### src/rtl/simple_ram_pkg.sv
// Shared constants and types for the flop-based scratch RAM.
package simple_ram_pkg;
  localparam int DEF_DATA_WIDTH = 8;
  localparam int DEF_ADDR_WIDTH = 3;
  localparam int DEF_DEPTH      = 2 ** DEF_ADDR_WIDTH;

  typedef logic [DEF_DATA_WIDTH-1:0] data_t;
endpackage

### src/rtl/simple_ram_word_reg.sv
// One storage word: a load-enabled register with asynchronous clear.
module ram_word_reg
  import simple_ram_pkg::*;
#(
  parameter int WIDTH = DEF_DATA_WIDTH
) (
  input  logic             clk,
  input  logic             rst,
  input  logic             load,
  input  logic [WIDTH-1:0] d,
  output logic [WIDTH-1:0] q
);

  always_ff @(posedge clk or posedge rst) begin
    if (rst)
      q <= '0;
    else if (load)
      q <= d;
  end

endmodule

### src/rtl/simple_ram.sv
// Single-port flop RAM: shared address, write-first registered read, async clear.
module simple_ram
  import simple_ram_pkg::*;
#(
  parameter int DATA_WIDTH = DEF_DATA_WIDTH,
  parameter int ADDR_WIDTH = DEF_ADDR_WIDTH
) (
  input  logic                  clk,
  input  logic                  rst,
  input  logic                  we,
  input  logic [ADDR_WIDTH-1:0] addr,
  input  logic [DATA_WIDTH-1:0] data_in,
  output logic [DATA_WIDTH-1:0] data_out
);

  localparam int DEPTH = 2 ** ADDR_WIDTH;

  logic [DEPTH-1:0]      wr_sel;
  logic [DATA_WIDTH-1:0] words [DEPTH];
  logic [DATA_WIDTH-1:0] rd_word;

  always_comb begin
    wr_sel = '0;
    if (we)
      wr_sel[addr] = 1'b1;
  end

  for (genvar i = 0; i < DEPTH; i++) begin : g_word
    ram_word_reg #(
      .WIDTH(DATA_WIDTH)
    ) u_word (
      .clk (clk),
      .rst (rst),
      .load(wr_sel[i]),
      .d   (data_in),
      .q   (words[i])
    );
  end

  assign rd_word = words[addr];

  // Write-first: a write returns the incoming data rather than the old word.
  always_ff @(posedge clk or posedge rst) begin
    if (rst)
      data_out <= '0;
    else if (we)
      data_out <= data_in;
    else
      data_out <= rd_word;
  end

endmodule

### config.mk
export PLATFORM = ihp-sg13g2
export DESIGN_NAME = simple_ram
export DESIGN_NICKNAME = d
export VERILOG_FILES = /design/src/rtl/simple_ram_pkg.sv /design/src/rtl/simple_ram_word_reg.sv /design/src/rtl/simple_ram.sv
export SDC_FILE = /design/constraint.sdc
export NUM_CORES = 1
export LEC_CHECK = 0
export BUFFER_PORTS_ARGS = -buffer_cell sg13g2_buf_2
export CAP_MARGIN = 25
export CORE_ASPECT_RATIO = 1.25
export CORE_MARGIN = 22
export CORE_UTILIZATION = 33
export DETAILED_ROUTE_END_ITERATION = 12
export PLACE_DENSITY = 0.53
export SLEW_MARGIN = 0
export SYNTH_ARGS = -nofsm -noshare
export SYNTH_HDL_FRONTEND = slang
export SYNTH_SLANG_ARGS = --single-unit
### constraint.sdc
create_clock -name clk -period 4.3 [get_ports clk]
set_input_delay 0.86 -clock clk [delete_from_list [all_inputs] [get_ports clk]]
set_output_delay 0.86 -clock clk [all_outputs]
set_load 0.02 [all_outputs]
======== Yosys cells after proc, flatten, opt, wreduce, memory -nomap -nowiden ========
Cells that the tools add are included.
word-level totals
  ROM bits ................................ 0
  output and inout bits ................... 8
  latch bits .............................. 0
  register bits after elaboration ......... 72
  memories ................................ 0
  RAM bits ................................ 0
  logic and storage cells ................. 21
cells by class
  div/mod/pow operators ................... 0
  equal/unequal tests ..................... 0
  shifts and indexed selects .............. 0
  reductions and logical operators ........ 1
  bitwise gates (word level) .............. 1
  add/sub/neg operators ................... 0
  magnitude comparators ................... 3
  mux-type cells .......................... 7
  multiply operators ...................... 0
operators with widths
  kind                number
  $mux 8              4
  $bmux 8 s3          1
  $ge 4x4->1 const B  1
  $lt 3x4->1 const B  1
  $not 3->4           1
  $demux 1 s3         1
  $ge 3x1->1 const B  1
  $logic_and 1x1->1   1
  $mux 1              1

======== Logic depth before layout (Yosys ltp) ========
Gate-level depths: netlist (run 1).
  depth in word-level cells ............... 5
  mapped depth ............................ 7

======== Cells and area by module ========
A second synthesis (run 1) with hierarchy kept.
second synthesis, totals
  cells, all modules ...................... 249
  area total of the unflattened synthesis .. 6475.4 um2
modules (own cells, without submodules)
  module        cells each  instances  area each (um2)
  ram_word_reg  18          8          587.9
  simple_ram    105         1          1772.4

======== Worst setup path before layout (run 1) ========
OpenSTA, ideal clock, no wires.
  kind .................................... input -> register
  from .................................... in addr[2]
  to ...................................... reg g_word[3].u_word.q[0]
  path slack .............................. 2715 ps
  library setup time ...................... 122 ps
  stages on the path ...................... 5
  arrival time ............................ 1462 ps
  required time ........................... 4178 ps
  buffers on the path ..................... 2
  cells stage by stage .................... buf_8 -> buf_8 -> nand2b_1 -> nor2_2 -> mux2_1
on the way
  cells in the longest elaborated chain, start to end .. 5
  elaborated cells on any way between the ends .. 6
  those cells by class .................... order compare: 2; mux: 3; reduce/logical: 1
RTL lines
  what                                                                   line                       text
  from (decl)                                                            simple_ram.sv:11           input logic [ADDR_WIDTH-1:0] addr,
  $lt 3x4->1 (not written as such) / $ge 3x1->1 (equally long branches)  simple_ram.sv:25           wr_sel[addr] = 1'b1;
  $logic_and 1x1->1 (not written as such)                                simple_ram.sv:25
  $mux 1 (not written as such)                                           simple_ram.sv:25
  $demux 1 s3 (*)                                                        simple_ram.sv:25
  $mux 8 (*)                                                             simple_ram.sv:24           if (we)
  to (signal assigned)                                                   simple_ram_word_reg.sv:16  q <= '0;
  to (signal assigned)                                                   simple_ram_word_reg.sv:18  q <= d;
  to (decl)                                                              simple_ram_word_reg.sv:11  output logic [WIDTH-1:0] q
Mark *: on every way between the ends. The rest lies on a longest branch, timed or not.
A chain may end at the register's enable or synchronous reset.

======== Worst setup path in the final report (run 1) ========
  from .................................... in addr[1]
  to ...................................... reg g_word[2].u_word.q[0]
on the way
  cells in the longest elaborated chain, start to end .. 5
  elaborated cells on any way between the ends .. 6
  those cells by class .................... order compare: 2; mux: 3; reduce/logical: 1
RTL lines
  what                                                                   line
  $lt 3x4->1 (not written as such) / $ge 3x1->1 (equally long branches)  simple_ram.sv:25
  $logic_and 1x1->1 (not written as such)                                simple_ram.sv:25
  $mux 1 (not written as such)                                           simple_ram.sv:25
  $demux 1 s3 (*)                                                        simple_ram.sv:25
  $mux 8 (*)                                                             simple_ram.sv:24
  to (signal assigned)                                                   simple_ram_word_reg.sv:16
  to (signal assigned)                                                   simple_ram_word_reg.sv:18
  to (decl)                                                              simple_ram_word_reg.sv:11
Marks and branches as above.

==> impl_results.md, run 1 <==
- Seq cells post-synth: 72
- Syn nets: 304
- Pwr Density: 293 nW/um^2
- Post-Syn Area: 6160 um^2
- Crit-path cells: buf_2 > buf_1 > buf_1 > nand3b_1 > buf_1 > mux2_1
- RSZ-0062 raised after global routing: false
- Register area share after synthesis: 57.3%
- Startpoint Class: input port
- Max_slew headroom: 85.2%
- Rows: 40
- CTS buffer count: 17
- Crit Path Category: input port to flip-flop
- Hold Buf Count CTS: 0
- Htree depth: 4
- Post-DRT Antenna Nets: 0
- Max-cap violation count: 0
- Core ar.: 18400 um^2
- Number of global-route vias before repair: 2403
- Via density: 6.35
- Total number of vias: 2217
- Pleak: 756 nW
- Largest cells by area after synthesis: dfrbpq_1, mux2_1, o21ai_1, nand2b_1, nand2_1
- Placed Cells incl. Taps: 324
- Critical Path Max Stage Delay: 0.32 ns
- CTS sink cnt: 72
- DRT iter0 DRCs: 105
- Avg WL per Cell: 30.9 um
- Die Area: 32700 um^2
- Most used cell, CP: buf_1
- Setup Skew: 0.00307 ns
- Final hold vios: 0
- Layout net count: 357
- Routed wl Metal4: 21 um
- Crit share post-route: 45.6%
- DRC: 0
- Metal3 Wirelength: 4780 um
- Post-Synthesis Cells: 290
- Filler Cells Inserted: 1134
- Layout cell share with drive strength beyond 1: 11.7%
- Failing checks: fanout limit
- Top Layer Used: Metal4
- I/O Pins: 22
- Arrival @ worst endpoint: 2.14 ns
- Later-pin clock latency in the skew report: 0.29 ns
- Minimum clock period: 1.96 ns
- Worst slew pin tran: 0.371 ns
- Critical path's slowest cell: nand3b_1
- Peak supply drop: 0.00222 V
- Largest area contributor in the netlist: dfrbpq_1
- Outcome: finished with violations
- Post-route setup TNS: 0 ns
- Yosys cell types: 22
- Largest net degree at the start of global routing: 17
- Number of tap instances: 0
- Max clock buf depth: 2
- GPL Wtd Cong: 0.477
- Die height: 197 um
- Overflow after GRT: 0
- Critical Path Fanout Max: 8
- Yosys top cell area share: 57.3%
- Crit. End Element: flip-flop
- Max-fanout violation count: 1
- Layout Cells excl Fill: 349
- Gr usage total: 4.73%
- Pins Over Slew Limit: 0
- Root buf cell: buf_8
- Pre-antenna DRT Iters: 3
- Post-DP HPWL: 7830 um
- Synthesis-to-finish area growth: 15.4%
- Initial Utilization: 33.4%
- PortBufs: 21
- Reg clk slew, reported paths: 0.03 ns
- Achievable Freq: 510 MHz
- Gates resized, CTS repair: 0
- Yosys warns: 1
- Total wire length after detailed routing: 10800 um
- Finished Core Util: 38.6%
- Die width: 166 um
- CTS tree: built
- WL Metal2: 6000 um
- # Post-CTS Setup Buffers: 0
- Worst Hold Class: flip-flop to flip-flop
- Final setup violation count: 0
- Initial antenna violation count: 0
- Diode count: 0
- Synth Area per Inst: 21.2 um^2
- Worst path required time: 4.48 ns
- First-pass GRT wire length: 16600 um
[layer usage]
| metal | global-route usage [%] | up-vias |
|---|---|---|
| Metal3 | 7.30 | 8 |
| Metal5 | 0 | - |
| Metal2 | 12.2 | 1027 |
| Metal1 | - | 1182 |
| Metal4 | 0 | 0 |
[path summary, 6_finish.rpt]
kind	startpoint	endpoint	slack [ns]	depth (start not counted)
setup / recovery	addr[1]	g_word[2].u_word.q[0]	2.34	6
hold / removal	g_word[4].u_word.q[3]	g_word[4].u_word.q[3]	0.28	2
setup reg to reg	g_word[5].u_word.q[3]	data_out[3]	3.57	4
hold reg to reg	g_word[4].u_word.q[3]	g_word[4].u_word.q[3]	0.28	2
max in group asynchronous	rst	data_out[7]	2.45	6
min in group asynchronous	rst	g_word[1].u_word.q[4]	0.92	2
[cell type report]
type / instances / area, um^2 / area share [%]
repair buffers: 58 / 459 / 6.46
multi-input cells: 187 / 2290 / 32.3
inverters: 7 / 38.1 / 0.536
clock inverters: 8 / 43.5 / 0.612
clock buffers: 17 / 749 / 10.5
flip-flops and latches: 72 / 3530 / 49.6
[cell usage after synthesis (all sizes together)]
master	instances
nor4	4
or2	4
mux4	5
nand2b	31
nand3b	1
dfrbpq	72
nand2	29
a21oi	6
mux2	52
inv	7
nor2b	2
and3	2
nor2	4
buf	24
o21ai	40
a22oi	6
nor3	1
[cells in the final DEF (no fill, tap or decap), types with 2 or more instances in the layout]
| master | synthesis | routed |
|---|---|---|
| mux2_1 | 52 | 52 |
| dfrbpq_1 | 72 | 72 |
| mux4_1 | 5 | 5 |
| a21oi_1 | 6 | 6 |
| buf_1 | 7 | 37 |
| buf_16 | 0 | 16 |
| nor2_1 | 2 | 2 |
| buf_2 | 6 | 21 |
| a22oi_1 | 6 | 6 |
| inv_1 | 7 | 15 |
| nor2_2 | 2 | 2 |
| nor4_1 | 4 | 4 |
| or2_1 | 4 | 4 |
| and3_1 | 2 | 2 |
| nand2_1 | 29 | 29 |
| nand2b_1 | 31 | 31 |
| o21ai_1 | 40 | 40 |
[power by group]
group / internal, mW / switching (mW)
Combinational: 0.106 / 0.0779
Clock: 0.561 / 0.226
Sequential: 1.07 / 0.0418
[state kept, by name (all words and copies together), names as in the netlist]
name and flops:
data_out 8, g_word.u_word.q 64
[logic make-up after synthesis]
| family | count (synthesis) | synth area share [%] |
|---|---|---|
| AND/OR/NAND/NOR | 78 | 11.0 |
| flip-flops | 72 | 57.3 |
| multiplexers | 57 | 18.4 |
| AO/OA/AOI/OAI | 52 | 7.83 |
| buffers and inverters | 31 | 5.51 |
[metrics by stage]
stage          hold slack, ns  cell area (um^2)  total power, mW  worst slack [ns]
3_5_place_dp            0.277              6320             1.31              2.01
5_1_grt                 0.301              7110             2.16              2.24
4_1_cts                 0.286              7110             2.10              2.33
6_report                0.283              7110             2.09              2.34
3_3_place_gp            0.273              6320             1.30              1.99
2_1_floorplan           0.261              6160             1.26              1.98
[worst max-delay path: cells and delay by family]
kind	cells	cell delay, ns
buf+inv	4	0.78
simple gates	1	0.32
mux	1	0.17
Power figures use the tool's default switching activity.
==> run 2, diff against run 1 <==
PLACE_DENSITY = 0.55   (was 0.53)
clock period = 1.6 ns   (was 4.3 ns; I/O delays follow)
==> impl_results.md, run 2 (synthesis results as in run 1) <==
- Outcome: finished with violations
- Failing checks: fanout limit
- RSZ-0062 raised after global routing: false
- Crit Path Category: input port to flip-flop
- Finished Core Util: 39.2% (+0.63 points)
- Critical Path Max Stage Delay: 0.23 ns (-0.09 ns)
- DRC: 0 (unchanged)
- Root buf cell: buf_8
- Rows: 40 (unchanged)
- Startpoint Class: input port
- Later-pin clock latency in the skew report: 0.30 ns (about the same)
- Max clock buf depth: 2 (unchanged)
- Diode count: 0 (unchanged)
- Slack of the critical path: 0.508 ns (-1.83 ns)
- Hold_sp: data_in[1]
- CTS buffer count: 17 (unchanged)
- CTS tree: built
- DRT iter0 DRCs: 97 (-7.6%)
- Max_slew headroom: 85.7% (+0.44 points)
- Critical Path Fanout Max: 8 (unchanged)
- Hold Buf Count CTS: 0 (unchanged)
- Max-cap violation count: 0 (unchanged)
- GPL Wtd Cong: 0.485 (+1.7%)
- Reg2reg path depth: 4 (unchanged)
- Max FFs per register: 64 (unchanged)
- Die height: 197 um (unchanged)
- Minimum clock period: 1.09 ns
- Number of global-route vias before repair: 2503 (+4.2%)
- Most common cell after layout, fill and taps aside: dfrbpq_1
- Setup Slack @ Placement: 0.196 ns (-1.81 ns)
- # Post-CTS Setup Buffers: 0 (unchanged)
- Avg WL per Cell: 30.6 um (-0.98%)
- First-pass GRT wire length: 17200 um (+3.7%)
- Pwr Total: 5.63 mW (+170%)
- Pwr Density: 779 nW/um^2 (+170%)
- Pre-antenna DRT Iters: 4 (+1)
- Worst slew pin tran: 0.360 ns (-0.0111 ns)
- Metal4 GRT Util: 0% (unchanged)
- Total number of vias: 2266 (+2.2%)
- Total wire length after detailed routing: 11000 um (+1.6%)
- Synthesis-to-finish area growth: 17.3%
- Commonest non-fill, non-tap cells in the layout: dfrbpq_1, mux2_1, o21ai_1
- Crit path depth: 7 (+1)
- Max-fanout violation count: 1 (unchanged)
- Capturing point of the worst reg2reg path: data_out[0]
- Hold EP: data_out[1]
- Core ar.: 18400 um^2 (unchanged)
- Worst Hold Class: input port to flip-flop
- Pins Over Slew Limit: 0 (unchanged)
- Initial Utilization: 33.4% (unchanged)
- Post-route setup TNS: 0 ns (unchanged)
- Filler Cells Inserted: 1135 (+0.088%)
- Pleak: 749 nW (-0.84%)
- Htree depth: 4 (unchanged)
- Gr usage total: 4.89% (+0.16 points)
- Crit-path cells: buf_2 > buf_2 > buf_1 > nand2b_1 > a21oi_1 > nor4_1 > a22oi_1
- Number of tap instances: 0 (unchanged)
- Register area: 3530 um^2 (unchanged)
- Setup Skew: 0.00726 ns (+0.00418 ns)
- Hold Slack: 0.184 ns (-0.0992 ns)
- Bufs and invs on worst path: 3 (-1)
- Largest net degree at the start of global routing: 17 (unchanged)
- CTS sink cnt: 72 (unchanged)
- Layout net count: 366 (+2.5%)
- Final hold vios: 0 (unchanged)
- Peak supply drop: 0.0123 V (+450%)
- PortBufs: 21 (unchanged)
- Gates resized, CTS repair: 0 (unchanged)
- Layout cell share with drive strength beyond 1: 14.5% (+2.8 points)
- Critical path's top delay family: buffers and inverters
- Critical path's slowest cell: buf_1
- Most used cell, CP: buf_2
- I/O Pins: 22 (unchanged)
- Area of the multi-input gates: 2290 um^2 (unchanged)
- Die width: 166 um (unchanged)
- Crit share post-route: 68.2%
- Die Area: 32700 um^2 (unchanged)
- Crit. End Element: flip-flop
- Worst r2r src: g_word[6].u_word.q[0]
- Initial antenna violation count: 0 (unchanged)
- Overflow after GRT: 0 (unchanged)
- GRT Metal2 Usage: 13.0% (+0.76 points)
- Largest Register: g_word.u_word.q
- Arrival @ worst endpoint: 1.26 ns (-0.88 ns)
- Worst path required time: 1.76 ns (-2.72 ns)
- Via density: 6.33 (-0.36%)
- Final setup violation count: 0 (unchanged)
- Achievable Freq: 916 MHz
- GR peak layer: Metal2
- Hold depth: 3 (+1)
- Post-DRT Antenna Nets: 0 (unchanged)
- Metal3 global-route usage: 7.28% (-0.021 points)
- Post-DP HPWL: 8180 um (+4.5%)
- Reg-to-reg slack, setup: 0.86 ns (-2.71 ns)
- Reg clk slew, reported paths: 0.03 ns (about the same)
- Top flop regs: g_word.u_word.q x64, data_out x8
## run 2: changes by cell type in the layout (fill, tap and decap cells not counted)
cell	previous run	this run
buf_2	21	27
inv_2	0	1
inv_1	15	14
buf_8	1	2
buf_4	0	3
buf_1	37	36
## run 2: cell type report
type | instances | area share (%)
clock inverters | 8 | 0.603
flip-flops and latches | 72 | 48.8
repair buffers | 67 | 7.93
clock buffers | 17 | 10.4
multi-input cells | 187 | 31.7
inverters | 7 | 0.552
## run 2: how the worst max path moves through the flow
| stage | startpoint | endpoint |
|---|---|---|
| detailed placement | addr[0] | data_out[3] |
| finish | addr[0] | data_out[3] |
| floorplan | rst | data_out[0] |
| global route | addr[0] | data_out[3] |
| global placement | addr[0] | data_out[3] |
| CTS | addr[0] | data_out[3] |
## run 2: power by group
group,internal (mW),switching [mW]
Combinational,0.291,0.214
Clock,1.51,0.619
Sequential,2.88,0.112
## run 2: metrics by stage
step                      instance area (um^2)  cells
final                                     7230    358
after global routing                      7230    358
after CTS                                 7230    358
after detailed placement                  6430    333
after global placement                    6430    333
after floorplan                           6160    290
## run 2: routing by layer
metal / wire length [um] / vias up
Metal5: 0 / -
Metal4: 121 / 0
Metal3: 4650 / 22
Metal2: 6200 / 1046
Metal1: - / 1198
## run 2: worst register-to-register path, delay by kind of cell, from the launching register on
family / cells / stage delay [ns]
flip-flops: 1 / 0.18
multiplexers: 1 / 0.21
AND/OR/NAND/NOR: 1 / 0.08
AO/OA/AOI/OAI: 2 / 0.14
==> run 3, diff against run 2 <==
clock period = 0.9 ns   (was 1.6 ns; I/O delays follow)
==> impl_results.md, run 3 (synthesis results as in run 1) <==
- Avg WL per Cell: 29.1 um (-5.1%)
- Die Area: 32700 um^2 (unchanged)
- CTS tree: built
- CTS sink cnt: 72 (unchanged)
- Die height: 197 um (unchanged)
- Number of tap instances: 0 (unchanged)
- GPL Wtd Cong: 0.481 (-0.80%)
- Pleak: 732 nW (-2.3%)
- Worst path required time: 1.07 ns (-0.69 ns)
- Max FFs per register: 64 (unchanged)
- Switch share: 16.7% (-0.12 points)
- Number of global-route vias before repair: 2545 (+1.7%)
- Htree depth: 4 (unchanged)
- DRT iter0 DRCs: 137 (+41%)
- Max-cap violation count: 0 (unchanged)
- Seq pwr share: 52.9% (-0.3 points)
- Achievable Freq: 1330 MHz
- Rows: 40 (unchanged)
- Diode count: 0 (unchanged)
- Pre-antenna DRT Iters: 6 (+2)
- Root buf cell: buf_8
- Crit Path Category: input port to flip-flop
- Die width: 166 um (unchanged)
- PortBufs: 21 (unchanged)
- I/O Pins: 22 (unchanged)
- Largest net degree at the start of global routing: 17 (unchanged)
- Reg-to-reg slack, setup: 0.18 ns (-0.68 ns)
- CTS buffer count: 17 (unchanged)
- Arrival @ worst endpoint: 0.93 ns (-0.33 ns)
- Later-pin clock latency in the skew report: 0.29 ns (about the same)
- Final hold vios: 0 (unchanged)
- Peak supply drop: 0.0125 V (+1.1%)
- Outcome: finished with violations
- Hold Buf Count CTS: 0 (unchanged)
- Minimum clock period: 0.752 ns
- Commonest non-fill, non-tap cells in the layout: dfrbpq_1, mux2_1, o21ai_1
- Logic gate share of total power: 9.6% (+0.6 points)
- Most common cell after layout, fill and taps aside: dfrbpq_1
- Internal power: 8.38 mW (+79%)
- Overflow after GRT: 0 (unchanged)
- Post-DP HPWL: 8350 um (+2.1%)
- Startpoint Class: input port
- Via density: 6.24 (-1.5%)
- Reg clk slew, reported paths: 0.03 ns (about the same)
- Layout cell share with drive strength beyond 1: 20.8% (+6.3 points)
- Max clock buf depth: 2 (unchanged)
- Core ar.: 18400 um^2 (unchanged)
- Finished Core Util: 41.5% (+2.3 points)
- Filler Cells Inserted: 1112 (-2.0%)
- Critical Path Fanout Max: 8 (unchanged)
- Gates resized, CTS repair: 0 (unchanged)
- Largest Register: g_word.u_word.q
- Psw: 1.68 mW (+77%)
- Top flop regs: g_word.u_word.q x64, data_out x8
- Crit. End Element: flip-flop
- Max-fanout violation count: 1 (unchanged)
- Total wire length after detailed routing: 11000 um (+0.44%)
- Synthesis-to-finish area growth: 24.1%
- Gr usage total: 4.84% (-0.051 points)
- Pwr Density: 1320 nW/um^2 (+69%)
- Setup Slack @ Placement: -0.135 ns (-0.331 ns)
- First-pass GRT wire length: 17200 um (about the same)
- Worst Hold Class: input port to flip-flop
- DRC: 0 (unchanged)
- Initial antenna violation count: 0 (unchanged)
- Initial Utilization: 33.4% (unchanged)
- Pins Over Slew Limit: 0 (unchanged)
- Layout net count: 387 (+5.7%)
- Post-DRT Antenna Nets: 0 (unchanged)
- Final setup violation count: 0 (unchanged)
- Clk pwr share: 37.5% (-0.3 points)
- Failing checks: fanout limit
- Setup Skew: 0.00514 ns (-0.00212 ns)
- Max_slew headroom: 90.0% (+4.3 points)
- # Post-CTS Setup Buffers: 0 (unchanged)
- RSZ-0062 raised after global routing: false
- Total number of vias: 2364 (+4.3%)
- Slack of the critical path: 0.148 ns (-0.360 ns)
- Crit share post-route: 83.5%
- Worst slew pin tran: 0.252 ns (-0.108 ns)
-- run 3: path summary, 6_finish.rpt --
check,from,endpoint,depth (start not counted)
max in group asynchronous,rst,g_word[4].u_word.q[7],5
min,data_in[7],data_out[7],3
max,addr[2],g_word[2].u_word.q[7],6
max reg2reg,g_word[4].u_word.q[7],data_out[7],4
min reg2reg,g_word[4].u_word.q[6],g_word[4].u_word.q[6],2
min in group asynchronous,rst,g_word[6].u_word.q[3],2
-- run 3: worst max-delay path, cell delays in order --
cell and delay (ns):
buf_2 0.09, buf_8 0.09, buf_1 0.07, nand3b_1 0.21, buf_4 0.16, mux2_1 0.13
-- run 3: cell type report --
type / count / area, um^2 / area share, %
multi-input cells: 187 / 2290 / 30.0
repair buffers: 88 / 987 / 12.9
clock inverters: 8 / 43.5 / 0.570
flip-flops and latches: 72 / 3530 / 46.1
clock buffers: 17 / 749 / 9.80
inverters: 7 / 43.5 / 0.570
-- run 3: per-stage QoR --
stage                     setup TNS [ns]  cells  instance area (um^2)  hold slack, ns  power (mW)
after floorplan                 -0.00739    290                  6210           0.261        6.01
after global placement             -4.88    353                  6840           0.273        6.31
after detailed placement           -5.72    354                  6850           0.277        6.33
after CTS                              0    379                  7640          0.0515        10.1
after global routing                   0    379                  7640          0.0471        10.4
final                                  0    379                  7640          0.0601        10.1
-- run 3: power by group through the flow --
| stage | registers, mW | clock network (mW) | logic (mW) |
|---|---|---|---|
| floorplan | 5.31 | 0 | 0.700 |
| CTS | 5.33 | 3.83 | 0.974 |
| global placement | 5.36 | 0 | 0.953 |
| global route | 5.37 | 3.96 | 1.06 |
| finish | 5.32 | 3.77 | 0.965 |
| detailed placement | 5.36 | 0 | 0.966 |
-- run 3: per-layer routing --
metal	routed length [um]	share of wire (%)	GRT usage [%]	vias up
Metal5	7	0.064	0	-
Metal4	248	2.3	0.0138	2
Metal3	4850	44	7.60	37
Metal1	-	-	-	1242
Metal2	5910	54	12.3	1083
